--- src/rtl/hd44780_reader.sv ---
// HD44780 read engine: one RS/RW/E read transaction per request.
// Define HD44780_READER_4BIT_EN to build the 4-bit variant (two strobes, DB[7:4] only).
module hd44780_reader #(
   parameter int unsigned SETUP_CYCLES  = 2,
   parameter int unsigned E_HIGH_CYCLES = 25,
   parameter int unsigned E_LOW_CYCLES  = 25
) (
   input  logic       clk,
   input  logic       rst,
   input  logic       req,
   input  logic       rs_sel,
   output logic       ready,
   output logic       valid,
   output logic [7:0] rdata,
   output logic       busy,
   output logic       lcd_rs,
   output logic       lcd_rw,
   output logic       lcd_e,
   input  logic [7:0] lcd_db_in
);

   localparam int unsigned MaxSH     = (SETUP_CYCLES > E_HIGH_CYCLES) ? SETUP_CYCLES
                                                                      : E_HIGH_CYCLES;
   localparam int unsigned MaxCycles = (MaxSH > E_LOW_CYCLES) ? MaxSH : E_LOW_CYCLES;
   localparam int unsigned CntW      = $clog2(MaxCycles) + 1;

   typedef enum logic [2:0] {StIdle, StSetup, StEHigh, StELow, StDone} state_e;

   state_e            state_q, state_d;
   logic [CntW-1:0]   cnt_q, cnt_d;
   logic              rs_q, rs_d;
   logic [7:0]        rdata_q, rdata_d;
   logic              busy_q, busy_d;
   logic              last_nib;

`ifdef HD44780_READER_4BIT_EN
   logic nib_q, nib_d;
   logic unused_db_low;
   assign unused_db_low = ^lcd_db_in[3:0];
   assign last_nib      = nib_q;
`else
   assign last_nib = 1'b1;
`endif

   always_comb begin
      state_d = state_q;
      cnt_d   = cnt_q;
      rs_d    = rs_q;
      rdata_d = rdata_q;
      busy_d  = busy_q;
`ifdef HD44780_READER_4BIT_EN
      nib_d   = nib_q;
`endif
      ready   = 1'b0;
      valid   = 1'b0;
      lcd_e   = 1'b0;
      lcd_rw  = 1'b0;
      lcd_rs  = 1'b0;
      unique case (state_q)
         StIdle: begin
            ready = 1'b1;
            if (req) begin
               rs_d    = rs_sel;
               cnt_d   = CntW'(SETUP_CYCLES - 1);
               state_d = StSetup;
`ifdef HD44780_READER_4BIT_EN
               nib_d   = 1'b0;
`endif
            end
         end
         StSetup: begin
            lcd_rw = 1'b1;
            lcd_rs = rs_q;
            if (cnt_q == '0) begin
               cnt_d   = CntW'(E_HIGH_CYCLES - 1);
               state_d = StEHigh;
            end else begin
               cnt_d = cnt_q - CntW'(1);
            end
         end
         StEHigh: begin
            lcd_e  = 1'b1;
            lcd_rw = 1'b1;
            lcd_rs = rs_q;
            if (cnt_q == '0) begin
               // Capture on the same edge that drops E.
`ifdef HD44780_READER_4BIT_EN
               if (!nib_q) rdata_d[7:4] = lcd_db_in[7:4];
               else        rdata_d[3:0] = lcd_db_in[7:4];
`else
               rdata_d = lcd_db_in;
`endif
               cnt_d   = CntW'(E_LOW_CYCLES - 1);
               state_d = StELow;
            end else begin
               cnt_d = cnt_q - CntW'(1);
            end
         end
         StELow: begin
            lcd_rw = 1'b1;
            lcd_rs = rs_q;
            if (cnt_q == '0) begin
               if (last_nib) begin
                  // Update busy on entry to DONE so it is valid alongside the pulse.
                  if (!rs_q) busy_d = rdata_q[7];
                  state_d = StDone;
               end else begin
`ifdef HD44780_READER_4BIT_EN
                  nib_d   = 1'b1;
`endif
                  cnt_d   = CntW'(E_HIGH_CYCLES - 1);
                  state_d = StEHigh;
               end
            end else begin
               cnt_d = cnt_q - CntW'(1);
            end
         end
         StDone: begin
            valid   = 1'b1;
            state_d = StIdle;
         end
         default: state_d = StIdle;
      endcase
   end

   always_ff @(posedge clk) begin
      if (rst) begin
         state_q <= StIdle;
         cnt_q   <= '0;
         rs_q    <= 1'b0;
         rdata_q <= 8'h00;
         busy_q  <= 1'b0;
`ifdef HD44780_READER_4BIT_EN
         nib_q   <= 1'b0;
`endif
      end else begin
         state_q <= state_d;
         cnt_q   <= cnt_d;
         rs_q    <= rs_d;
         rdata_q <= rdata_d;
         busy_q  <= busy_d;
`ifdef HD44780_READER_4BIT_EN
         nib_q   <= nib_d;
`endif
      end
   end

   assign rdata = rdata_q;
   assign busy  = busy_q;

endmodule

--- config.mk ---
export PLATFORM = ihp-sg13g2
export DESIGN_NAME = hd44780_reader
export DESIGN_NICKNAME = d
export VERILOG_FILES = /design/src/rtl/hd44780_reader.sv
export SDC_FILE = /design/constraint.sdc
export NUM_CORES = 1
export LEC_CHECK = 0
export BUFFER_PORTS_ARGS = -buffer_cell sg13g2_buf_2
export CAP_MARGIN = 20
export CELL_PAD_IN_SITES_DETAIL_PLACEMENT = 1
export CELL_PAD_IN_SITES_GLOBAL_PLACEMENT = 1
export CORE_AREA = 20 20 89 92
export DETAILED_ROUTE_END_ITERATION = 6
export DIE_AREA = 0 0 109 112
export PLACE_DENSITY = 0.83
export SKIP_CTS_REPAIR_TIMING = 1
export SYNTH_ARGS = -nofsm -noshare
export SYNTH_HDL_FRONTEND = slang
export SYNTH_SLANG_ARGS = --single-unit
--- constraint.sdc ---
create_clock -name clk -period 1.6 [get_ports clk]
set_clock_uncertainty 0.1 [all_clocks]
set_input_delay 0.32 -clock clk [delete_from_list [all_inputs] [get_ports clk]]
set_output_delay 0.32 -clock clk [all_outputs]
set_load 0.005 [all_outputs]
---- Word-level counts from Yosys, hierarchy flattened ----
Cells that the tools add are included.
operators by class
  add/subtract/negate cells ............... 1
  multipliers ............................. 0
  div/mod/pow operators ................... 0
  magnitude comparators ................... 0
  eq/ne operators ......................... 9
  shift-type cells ........................ 0
  multiplexer cells ....................... 14
  bitwise operators ....................... 1
  reduce and logical (&&, ||, !) cells .... 10
operator list
  kind                                               count
  two-way mux 6 bit                                  3
  case mux 6 bit (3 select lines)                    1
  two-way mux 3 bit                                  4
  case mux 3 bit (4 select lines)                    1
  inequality test 2 bit (second input constant)      5
  == test 3 x 2 -> 1 bit (second input constant)     2
  logical NOT 6 bit                                  1
  AND reduction 3 bit                                2
  subtractor 6 x 1 -> 6 bit (second input constant)  1
  two-way mux 1 bit                                  5
  AND reduction 2 bit                                2
  AND reduction 4 bit                                1
  == test 3 x 1 -> 1 bit (second input constant)     1
  == test 3 bit (second input constant)              1
  logical NOT 3 bit                                  1
  nonzero test 3 bit                                 1
  OR reduction 3 bit                                 1
  OR reduction 2 bit                                 1
  NOT 1 bit                                          1
storage, ports and cells
  register bits ........................... 19
  latch bits .............................. 0
  bits in writable memories ............... 0
  ROM bits ................................ 0
  input bits .............................. 12
  output and inout bits ................... 14
  logic and storage cells ................. 40
  memories ................................ 0

---- Depth between registers and ports, before layout ----
Gate-level depths: netlist of the first run.
  depth after elaboration ................. 4
  depth in mapped cells ................... 6
  gate-level depth less buffers ........... 4

---- Worst setup path after synthesis of the first run ----
OpenSTA, ideal clock, no wires.
  kind .................................... register to register
  start ................................... register cnt_q[0]
  end ..................................... register rdata_q[0], in the netlist rdata[0]
  library setup time ...................... 0.127 ns
  arrival ................................. 0.905 ns
  required time ........................... 1.373 ns
  setup slack ............................. 0.468 ns
  cell stages (with the launch flop) ...... 6
  buffers on the path ..................... 1
  clock period less this slack ............ 1.132 ns
  cell sequence ........................... dfrbpq_1 nor4_2 and4_1 buf_8 nand2_2 a21oi_2
on the way
  cells in the longest elaborated chain, start to end .. 2
RTL lines
  element                               RTL line  source
  start, declared                       30        logic [CntW-1:0] cnt_q, cnt_d;
  start signal, assigned                138       cnt_q <= cnt_d;
  logical NOT 6 bit                     85        if (cnt_q == '0) begin
  AND reduction 2 bit (no source line)  -
  end signal, assigned                  140       rdata_q <= rdata_d;
  end, declared                         32        logic [7:0] rdata_q, rdata_d;
No other way between the ends.
A chain may end at the register's enable or synchronous reset.

---- Worst setup path after layout of the first run ----
  start ................................... register state_q[0]
  end ..................................... output lcd_rs
on the way
  cells in the longest elaborated chain, start to end .. 3
  elaborated cells between the ends (all ways) .. 5
  classes of those cells .................. eq/ne: 3; mux: 1; reduce/logical: 1
RTL lines
  element                                                                  RTL line  source
  start, declared                                                          29        state_e state_q, state_d;
  start signal, assigned                                                   128       state_q <= StIdle;
  start signal, assigned                                                   137       state_q <= state_d;
  == test 3 x 2 -> 1 bit / == test 3 x 1 -> 1 bit (equally long branches)  59        unique case (state_q)
  OR reduction 3 bit (no source line) (*)                                  -
  two-way mux 1 bit (*)                                                    59
  end, declared                                                            16        output logic lcd_rs,
Every way passes the cells marked *; elsewhere a longest branch is shown, timed or not.

==> impl_metrics.json, run 1 <==
{
  "synth_top_area_share_pct": 48.1,
  "finalSetupTns_ps": 0,
  "synthMuxAreaShare_pct": 0.938,
  "avgSynthCellArea_um2": 16.0,
  "syn_to_final_growth_pct": 20.5,
  "fp.dieW_um": 109,
  "n_antenna_cell": 0,
  "timing.rr.end": "busy$_SDFFE_PP0P_",
  "arrival_ps": 960,
  "crit_top_cell": "nor2_1",
  "worstHoldStart": "rst",
  "maxCapViolCount": 0,
  "nets": 184,
  "yosysSeqAreaShare_pct": 48.1,
  "synthXorXnorAreaFrac_pct": 0.750,
  "drv_fanout": 0,
  "cts_root_buf": "buf_2",
  "cp_max_fo": 8,
  "start_util_pct": 41.4,
  "drt_wl_total_mm": 4.06,
  "grt_pass1_wl_mm": 6.51,
  "clock_latency_ps": 200,
  "status": "finished clean",
  "slew_violations": 0,
  "grt_max_degree": 9,
  "vias": 968,
  "crit_type": "flip-flop to output pin",
  "reg2reg_setup_slack_ps": 280,
  "ant_nets": 0,
  "min_period_ps": 1380,
  "die_area_mm2": 0.0122,
  "ys_seq_elements": 19,
  "rsz0062_at_grt": "no",
  "netlist_instances": 121,
  "drive_above_1_share_pct": 29.8,
  "cts_tree": "built",
  "fill_cells": 349,
  "synth-simple-area-share_pct": 32.3,
  "synth.area.top_cells": "dfrbpq_1, a21oi_2, nand2_1",
  "portBuffers": 25,
  "clk_path_buf_depth": 2,
  "maxSlewHeadroom_pct": 86.1,
  "fp.coreArea_mm2": 0.00467,
  "hp-class": "primary input to flip-flop",
  "worstPathRequired_ps": 1180,
  "setup_viol": 0,
  "power_per_cell_area_mw_per_mm2": 683,
  "synthFlopType": "dfrbpq_1",
  "finalCoreUtilization_pct": 49.9,
  "ios": 26,
  "p_total_mw": 1.59,
  "cts.clk_slew.worst_paths_ps": 70,
  "yosysTopAreaCell": "dfrbpq_1",
  "min_path_cells": 2,
  "cts-buffers-inserted": 5,
  "finalCritPeriodShare_pct": 86.2,
  "cp-end-kind": "output pin",
  "stdcell_count": 171,
  "syn-cell-area_mm2": 0.00193,
  "fp-row-count": 18,
  "drt_iter0_drc": 67,
  "worstRegToRegCells": 5,
  "dp_hpwl_mm": 3.34,
  "startpoint_type": "flip-flop",
  "cts_sinks": 19,
  "grt_overflow": 0,
  "reg2reg_from": "cnt_q[0]$_SDFFE_PP0P_",
  "antenna_found_initial": 0,
  "min_to": "rs_q$_SDFFE_PP0P_",
  "cp_cell_sequence": "nor2_1 -> nor2_1 -> and2_1 -> buf_2",
  "synth.distinct_cells": 30,
  "synth_commonest_cells": "dfrbpq_1, nand2_1, nor2_1, a21oi_2, nand2_2",
  "die_h_um": 112,
  "holdWs_ps": 175,
  "synth_compound_area_share_pct": 13.0,
  "fmax_mhz": 725,
  "grtUsageTotal_pct": 4.96,
  "first_pass_iters": 4,
  "h-tree-depth": 2,
  "critPathSlowestCell": "dfrbpq_1",
  "vias_per_cell": 5.66,
  "gp_congestion": 0.514,
  "tap_cells": 0,
  "yosysWarnings": 1,
  "wl_per_cell_um": 23.8,
  "drc_errors": 0,
  "synth_comb_area_leader": "simple AND/OR/NAND/NOR gates",
  "first_global_vias": 1042,
  "place_inst": 165,
  "finalHoldViolCount": 0,
  "power_leakage_nw": 137,
  "tightest_slew_ps": 349,
  "synth_most_common_cell": "dfrbpq_1",
  "critPathMaxStageDelay_ps": 270,
  "peakVddDrop_v": 0.00521
}
==> through the flow <==
stage          cell area [µm²]  setup slack, ps
2_1_floorplan             2060              468
3_3_place_gp              2280              370
3_5_place_dp              2280              310
4_1_cts                   2330              224
5_1_grt                   2330              114
6_report                  2330              221
==> worst max-delay path: cells and delay by family (launching register included) <==
| kind | cells | cell delay [ps] |
|---|---|---|
| buffers and inverters | 1 | 80 |
| DFF | 1 | 270 |
| and+or+nand+nor | 3 | 420 |
==> flip-flops by register name, indices dropped and copies added, names as in the netlist <==
name and flops:
state_q 3, busy 1, rs_q 1, cnt_q 6, rdata 8
==> cells in the final DEF (no fill, tap or decap) <==
master    Yosys  final
and3_2        1      1
xnor2_1       1      1
or2_2         2      2
nor2b_1       2      2
buf_2         1     30
or4_2         1      1
a21oi_1       4      4
nor4_2        1      1
o21ai_1       7      7
nand2_2       8      8
buf_1         3      6
inv_1         6      7
nand3b_1      1      1
nand2_1      12     12
nand4_1       4      4
or2_1         2      2
and2_1        5      5
a22oi_1       2      2
and4_1        1      1
and3_1        1      1
nor4_1        2      2
a21oi_2       8      8
dfrbpq_1     19     19
nor2_1       10     10
a221oi_1      1      1
tiehi         1     19
mux2_1        1      1
nand3_1       6      6
nor3_1        7      7
==> logic make-up (layout without fill, tap and decap cells) <==
group	count (synthesis)	in the layout
muxes	1	1
and+or+nand+nor	66	66
DFF	19	19
other	1	19
buffers and inverters	11	43
xor gates and xnor gates	1	1
AOI/OAI and AO/OA	22	22
==> layer usage <==
layer   vias to the layer above  wire length (µm)  GRT usage, %
Metal1                      512                 -             -
Metal2                      428              2350          13.8
Metal3                       28              1570          7.06
Metal4                        0               146             0
Metal5                        -                 0             0
==> area by class of cell <==
class	count	area [µm²]	share of cell area, %
inverters	6	32.7	1.40
repair buffers	31	270	11.6
tie cells	19	138	5.91
flip-flops and latches	19	931	39.9
clock inverters	1	5.44	0.233
clock buffers	5	45.4	1.95
multi-input cells	90	909	39.0
==> where the power goes <==
part | internal, mW | switching [mW]
sequential | 0.784 | 0.0734
combinational | 0.240 | 0.330
clock | 0.0641 | 0.103
total | 1.09 | 0.506
==> worst max path at each step <==
stage / start / end / slack, ps / cells after the start
finish: state_q[0]$_SDFFE_PP0P_ / lcd_rs / 220 / 4
global route: state_q[0]$_SDFFE_PP0P_ / ready / 110 / 2
CTS: state_q[0]$_SDFFE_PP0P_ / lcd_rs / 220 / 4
detailed placement: cnt_q[0]$_SDFFE_PP0P_ / busy$_SDFFE_PP0P_ / 310 / 5
global placement: cnt_q[1]$_SDFFE_PP0P_ / rdata[2]$_SDFFE_PP0P_ / 370 / 4
floorplan: cnt_q[0]$_SDFFE_PP0P_ / rdata[0]$_SDFFE_PP0P_ / 470 / 5
Note: power is estimated with default switching activity, not from simulation.
==> run 2: changes to the inputs <==
--- a/config.mk
+++ b/config.mk
@@ -9,9 +9,9 @@
 export CAP_MARGIN = 20
 export CELL_PAD_IN_SITES_DETAIL_PLACEMENT = 1
 export CELL_PAD_IN_SITES_GLOBAL_PLACEMENT = 1
-export CORE_AREA = 20 20 89 92
+export CORE_AREA = 17 17 86 89
 export DETAILED_ROUTE_END_ITERATION = 6
-export DIE_AREA = 0 0 109 112
+export DIE_AREA = 0 0 103 106
 export PLACE_DENSITY = 0.83
 export SKIP_CTS_REPAIR_TIMING = 1
 export SYNTH_ARGS = -nofsm -noshare
==> run 2 against run 1 <==
Hold slack improved by 9.3 ps. Global-route usage increased by 0.84 points. Sequential cell count unchanged. Utilization increased by 0.16 points. Via count decreased by 1.1%. Critical path depth increased by 1. Non-clock buffer count increased by 1. Clock-buffer cell count unchanged. Design area increased by 0.31%. Critical endpoint unchanged. Largest cell class unchanged.
==> impl_metrics.json, run 2 (synthesized netlist as in run 1, its figures left out) <==
{
  "n_antenna_cell": 0,
  "clockPowerShare_pct": 10.2,
  "fp.coreArea_mm2": 0.00467,
  "nets": 185,
  "place_inst": 166,
  "clk_path_buf_depth": 2,
  "vias_per_cell": 5.56,
  "final_common_cell": "buf_2",
  "dp_hpwl_mm": 3.50,
  "hp-class": "primary input to flip-flop",
  "first_pass_iters": 4,
  "cts-buffers-inserted": 5,
  "cts_sinks": 19,
  "drc_errors": 0,
  "ios": 26,
  "p_int_mw": 1.09,
  "power_per_cell_area_mw_per_mm2": 683,
  "highest_layer": "Metal4",
  "holdWs_ps": 184,
  "die_area_mm2": 0.0109,
  "fp-row-count": 18,
  "fp.dieW_um": 103,
  "rsz0062_at_grt": "no",
  "wl_metal2_mm": 2.63,
  "finalSetupTns_ps": 0,
  "drv_fanout": 0,
  "startpoint_type": "flip-flop",
  "arrival_ps": 980,
  "ant_nets": 0,
  "die_h_um": 106,
  "setup_ws_ps": 203,
  "tap_cells": 0,
  "crit_type": "flip-flop to output pin",
  "metal3_length_mm": 1.56,
  "drive_above_1_share_pct": 29.7,
  "finalCoreUtilization_pct": 50.1,
  "tightest_slew_ps": 320,
  "p_total_mw": 1.60,
  "gp_congestion": 0.510,
  "pre_cts_ws_ps": 319,
  "final_cell_mix": "buf_2, dfrbpq_1, tiehi",
  "wl_metal4_um": 50,
  "largest_register_ffs": 8,
  "netSwitchingPower_mw": 0.509,
  "drt_wl_total_mm": 4.24,
  "cts_tree": "built",
  "grt_pass1_wl_mm": 6.79,
  "maxSlewHeadroom_pct": 87.2,
  "stdcell_area_mm2": 0.00234,
  "drt_iter0_drc": 57,
  "place_area_mm2": 0.00229,
  "grt_max_degree": 9,
  "min_period_ps": 1400,
  "slew_violations": 0,
  "cp-end-kind": "output pin",
  "fmax_mhz": 716,
  "grtUsageTotal_pct": 5.80,
  "setup_viol": 0,
  "combPwrFrac_pct": 35.7,
  "syn_to_final_growth_pct": 20.9,
  "cts_root_buf": "buf_2",
  "worstPathRequired_ps": 1180,
  "clock_latency_ps": 190,
  "start_util_pct": 41.4,
  "status": "finished clean",
  "first_global_vias": 1003,
  "maxCapViolCount": 0,
  "peakVddDrop_v": 0.00518,
  "finalCritPeriodShare_pct": 87.3,
  "vias": 957,
  "share_seq_of_total_power_pct": 54.0,
  "cts.clk_slew.worst_paths_ps": 60,
  "h-tree-depth": 2,
  "portBuffers": 25,
  "stdcell_count": 172,
  "grt_overflow": 0,
  "antenna_found_initial": 0,
  "power_leakage_nw": 136,
  "p_sw_share_pct": 31.9,
  "wl_per_cell_um": 24.7,
  "finalHoldViolCount": 0,
  "cp_max_fo": 5
}
-- run 2: cell count changes in the layout (fill, tap and decap cells not counted) --
cell,previous run,this run
buf_1,6,7
-- run 2: worst paths after layout --
kind         depth (start not counted)               startpoint  slack (ps)                     to
min                                  2                      rst         180      rs_q$_SDFFE_PP0P_
min reg2reg                          2    rdata[0]$_SDFFE_PP0P_         210  rdata[0]$_SDFFE_PP0P_
max reg2reg                          5    cnt_q[1]$_SDFFE_PP0P_         280  cnt_q[3]$_SDFFE_PP0P_
max                                  5  state_q[1]$_SDFFE_PP0P_         200                 lcd_rs
-- run 2: worst max-delay path, stage by stage (launching register included) --
cell and delay, ps:
dfrbpq_1 210, buf_1 120, nor2_1 190, nor2_1 100, and2_1 90, buf_2 70
-- run 2: final cells by class --
class / instances / area, µm²
Tie cell: 19 / 138
Inverter: 6 / 32.7
Clock buffer: 5 / 45.4
Multi-Input combinational cell: 90 / 909
Timing Repair Buffer: 32 / 278
Clock inverter: 1 / 5.44
Fill cell: 358 / 2330
Sequential cell: 19 / 931
-- run 2: metal layers --
layer / vias to the layer above / GRT usage [%]
Metal1: 517 / -
Metal2: 432 / 17.3
Metal3: 8 / 7.48
Metal4: 0 / 0
Metal5: - / 0
-- run 2: power by group through the flow --
stage / combinational (mW) / sequential [mW] / clock, mW
floorplan: 0.401 / 0.853 / 0
global placement: 0.545 / 0.870 / 0
detailed placement: 0.564 / 0.875 / 0
CTS: 0.567 / 0.863 / 0.171
global route: 0.630 / 0.874 / 0.190
finish: 0.571 / 0.863 / 0.163
==> run 3: changes to the inputs <==
--- a/config.mk
+++ b/config.mk
@@ -9,10 +9,10 @@
 export CAP_MARGIN = 20
 export CELL_PAD_IN_SITES_DETAIL_PLACEMENT = 1
 export CELL_PAD_IN_SITES_GLOBAL_PLACEMENT = 1
-export CORE_AREA = 17 17 86 89
+export CORE_AREA = 17 17 88 91
 export DETAILED_ROUTE_END_ITERATION = 6
-export DIE_AREA = 0 0 103 106
-export PLACE_DENSITY = 0.83
+export DIE_AREA = 0 0 105 108
+export PLACE_DENSITY = 0.79
 export SKIP_CTS_REPAIR_TIMING = 1
 export SYNTH_ARGS = -nofsm -noshare
 export SYNTH_HDL_FRONTEND = slang
==> run 3 against run 2 <==
Design area increased by 0.85%. Largest cell class unchanged. Utilization decreased by 3.5 points. Fmax decreased by 4.0%. Highest routed layer unchanged. Non-clock buffer count decreased by 1. Wire length decreased by 1.0%. Via count decreased by 1.3%. Largest power group unchanged. Critical endpoint is now ready. Hold slack improved by 16 ps. Worst setup slack got worse by 59 ps. Register-to-register slack improved by 40 ps. Critical path depth decreased by 2. Global-route usage decreased by 0.29 points.
==> impl_metrics.json, run 3 (synthesized netlist as in run 1, its figures left out) <==
{
  "wl_metal4_um": 41,
  "cts_root_buf": "buf_4",
  "cp-end-kind": "output pin",
  "startpoint_type": "flip-flop",
  "clk_path_buf_depth": 2,
  "arrival_ps": 1040,
  "rsz0062_at_grt": "no",
  "wl_per_cell_um": 24.5,
  "h-tree-depth": 2,
  "cp_max_fo": 7,
  "tap_cells": 0,
  "power_per_cell_area_mw_per_mm2": 709,
  "fp.coreArea_mm2": 0.00507,
  "use_metal3_pct": 7.98,
  "drv_fanout": 0,
  "finalHoldViolCount": 0,
  "maxCapViolCount": 0,
  "drc_errors": 0,
  "vias_per_cell": 5.53,
  "cts-buffers-inserted": 5,
  "cts_sinks": 19,
  "ff_latch_area_um2": 931,
  "finalCoreUtilization_pct": 46.5,
  "cts.clk_slew.worst_paths_ps": 40,
  "drt_iter0_drc": 86,
  "dp_hpwl_mm": 3.36,
  "peakVddDrop_v": 0.00597,
  "nets": 184,
  "finalSetupTns_ps": 0,
  "n_antenna_cell": 0,
  "grt_max_degree": 9,
  "power_leakage_nw": 161,
  "grt_pass1_wl_mm": 6.76,
  "worstPathRequired_ps": 1180,
  "first_global_vias": 1024,
  "min_period_ps": 1460,
  "vias": 945,
  "gp_congestion": 0.512,
  "hp-class": "primary input to flip-flop",
  "multi_input_area_um2": 909,
  "grt.metal2_usage_pct": 14.8,
  "top_usage_layer": "Metal2",
  "clock_latency_ps": 190,
  "ant_nets": 0,
  "crit_type": "flip-flop to output pin",
  "final_cell_mix": "buf_2, dfrbpq_1, tiehi",
  "syn_to_final_growth_pct": 22.0,
  "maxSlewHeadroom_pct": 85.8,
  "fp-row-count": 19,
  "start_util_pct": 38.2,
  "first_pass_iters": 4,
  "grtUsagemetal4_pct": 0,
  "status": "finished clean",
  "slew_violations": 0,
  "die_h_um": 108,
  "metal3_length_mm": 1.63,
  "tightest_slew_ps": 355,
  "portBuffers": 25,
  "largest_register_ffs": 8,
  "drt_wl_total_mm": 4.20,
  "setup_viol": 0,
  "wl_metal2_mm": 2.53,
  "grtUsageTotal_pct": 5.51,
  "finalCritPeriodShare_pct": 91.0,
  "drive_above_1_share_pct": 29.8,
  "grt_overflow": 0,
  "fmax_mhz": 687,
  "final_common_cell": "buf_2",
  "ios": 26,
  "die_area_mm2": 0.0113,
  "cts_tree": "built",
  "fp.dieW_um": 105,
  "antenna_found_initial": 0,
  "fill_cells": 376
}
## run 3: cell count changes in the layout (fill, tap and decap cells not counted)
cell	previous run	this run
buf_1	7	6
buf_4	0	5
buf_2	30	25
## run 3: worst paths after layout
path                            from                    end  slack [ps]  depth (start not counted)
max          state_q[2]$_SDFFE_PP0P_                  ready         140                          3
min                     lcd_db_in[5]  rdata[5]$_SDFFE_PP0P_         200                          3
max reg2reg    cnt_q[0]$_SDFFE_PP0P_  rdata[6]$_SDFFE_PP0P_         320                          6
min reg2reg    rdata[1]$_SDFFE_PP0P_  rdata[1]$_SDFFE_PP0P_         210                          2
## run 3: area by class of cell
cell class	instances	area share, %
clock inverters	1	0.231
repair buffers	31	11.5
tie cells	19	5.85
clock buffers	5	3.08
inverters	6	1.38
multi-input cells	90	38.5
flip-flops and latches	19	39.5
## run 3: metal layers
layer	up-vias	share of wire, %
Metal1	516	-
Metal3	12	39
Metal4	0	0.98
Metal5	-	0
Metal2	417	60
## run 3: worst max-delay path, cell delays in order, from the launching register on
cell and delay [ps]:
dfrbpq_1 210, buf_1 150, nor3_1 320, buf_2 170
## run 3: per-stage QoR
step / worst slack, ps / hold slack, ps / area (µm²) / instances / total power [mW]
6_report: 144 / 201 / 2360 / 171 / 1.67
5_1_grt: 63.7 / 188 / 2360 / 171 / 1.78
4_1_cts: 148 / 194 / 2360 / 171 / 1.68
3_5_place_dp: 333 / 207 / 2280 / 165 / 1.45
3_3_place_gp: 396 / 196 / 2280 / 165 / 1.42
2_1_floorplan: 468 / 175 / 2060 / 139 / 1.25
## run 3: where the power goes
part           total [mW]  switching, mW  internal (mW)
sequential          0.866         0.0784          0.787
combinational       0.580          0.341          0.240
clock               0.228          0.111          0.117
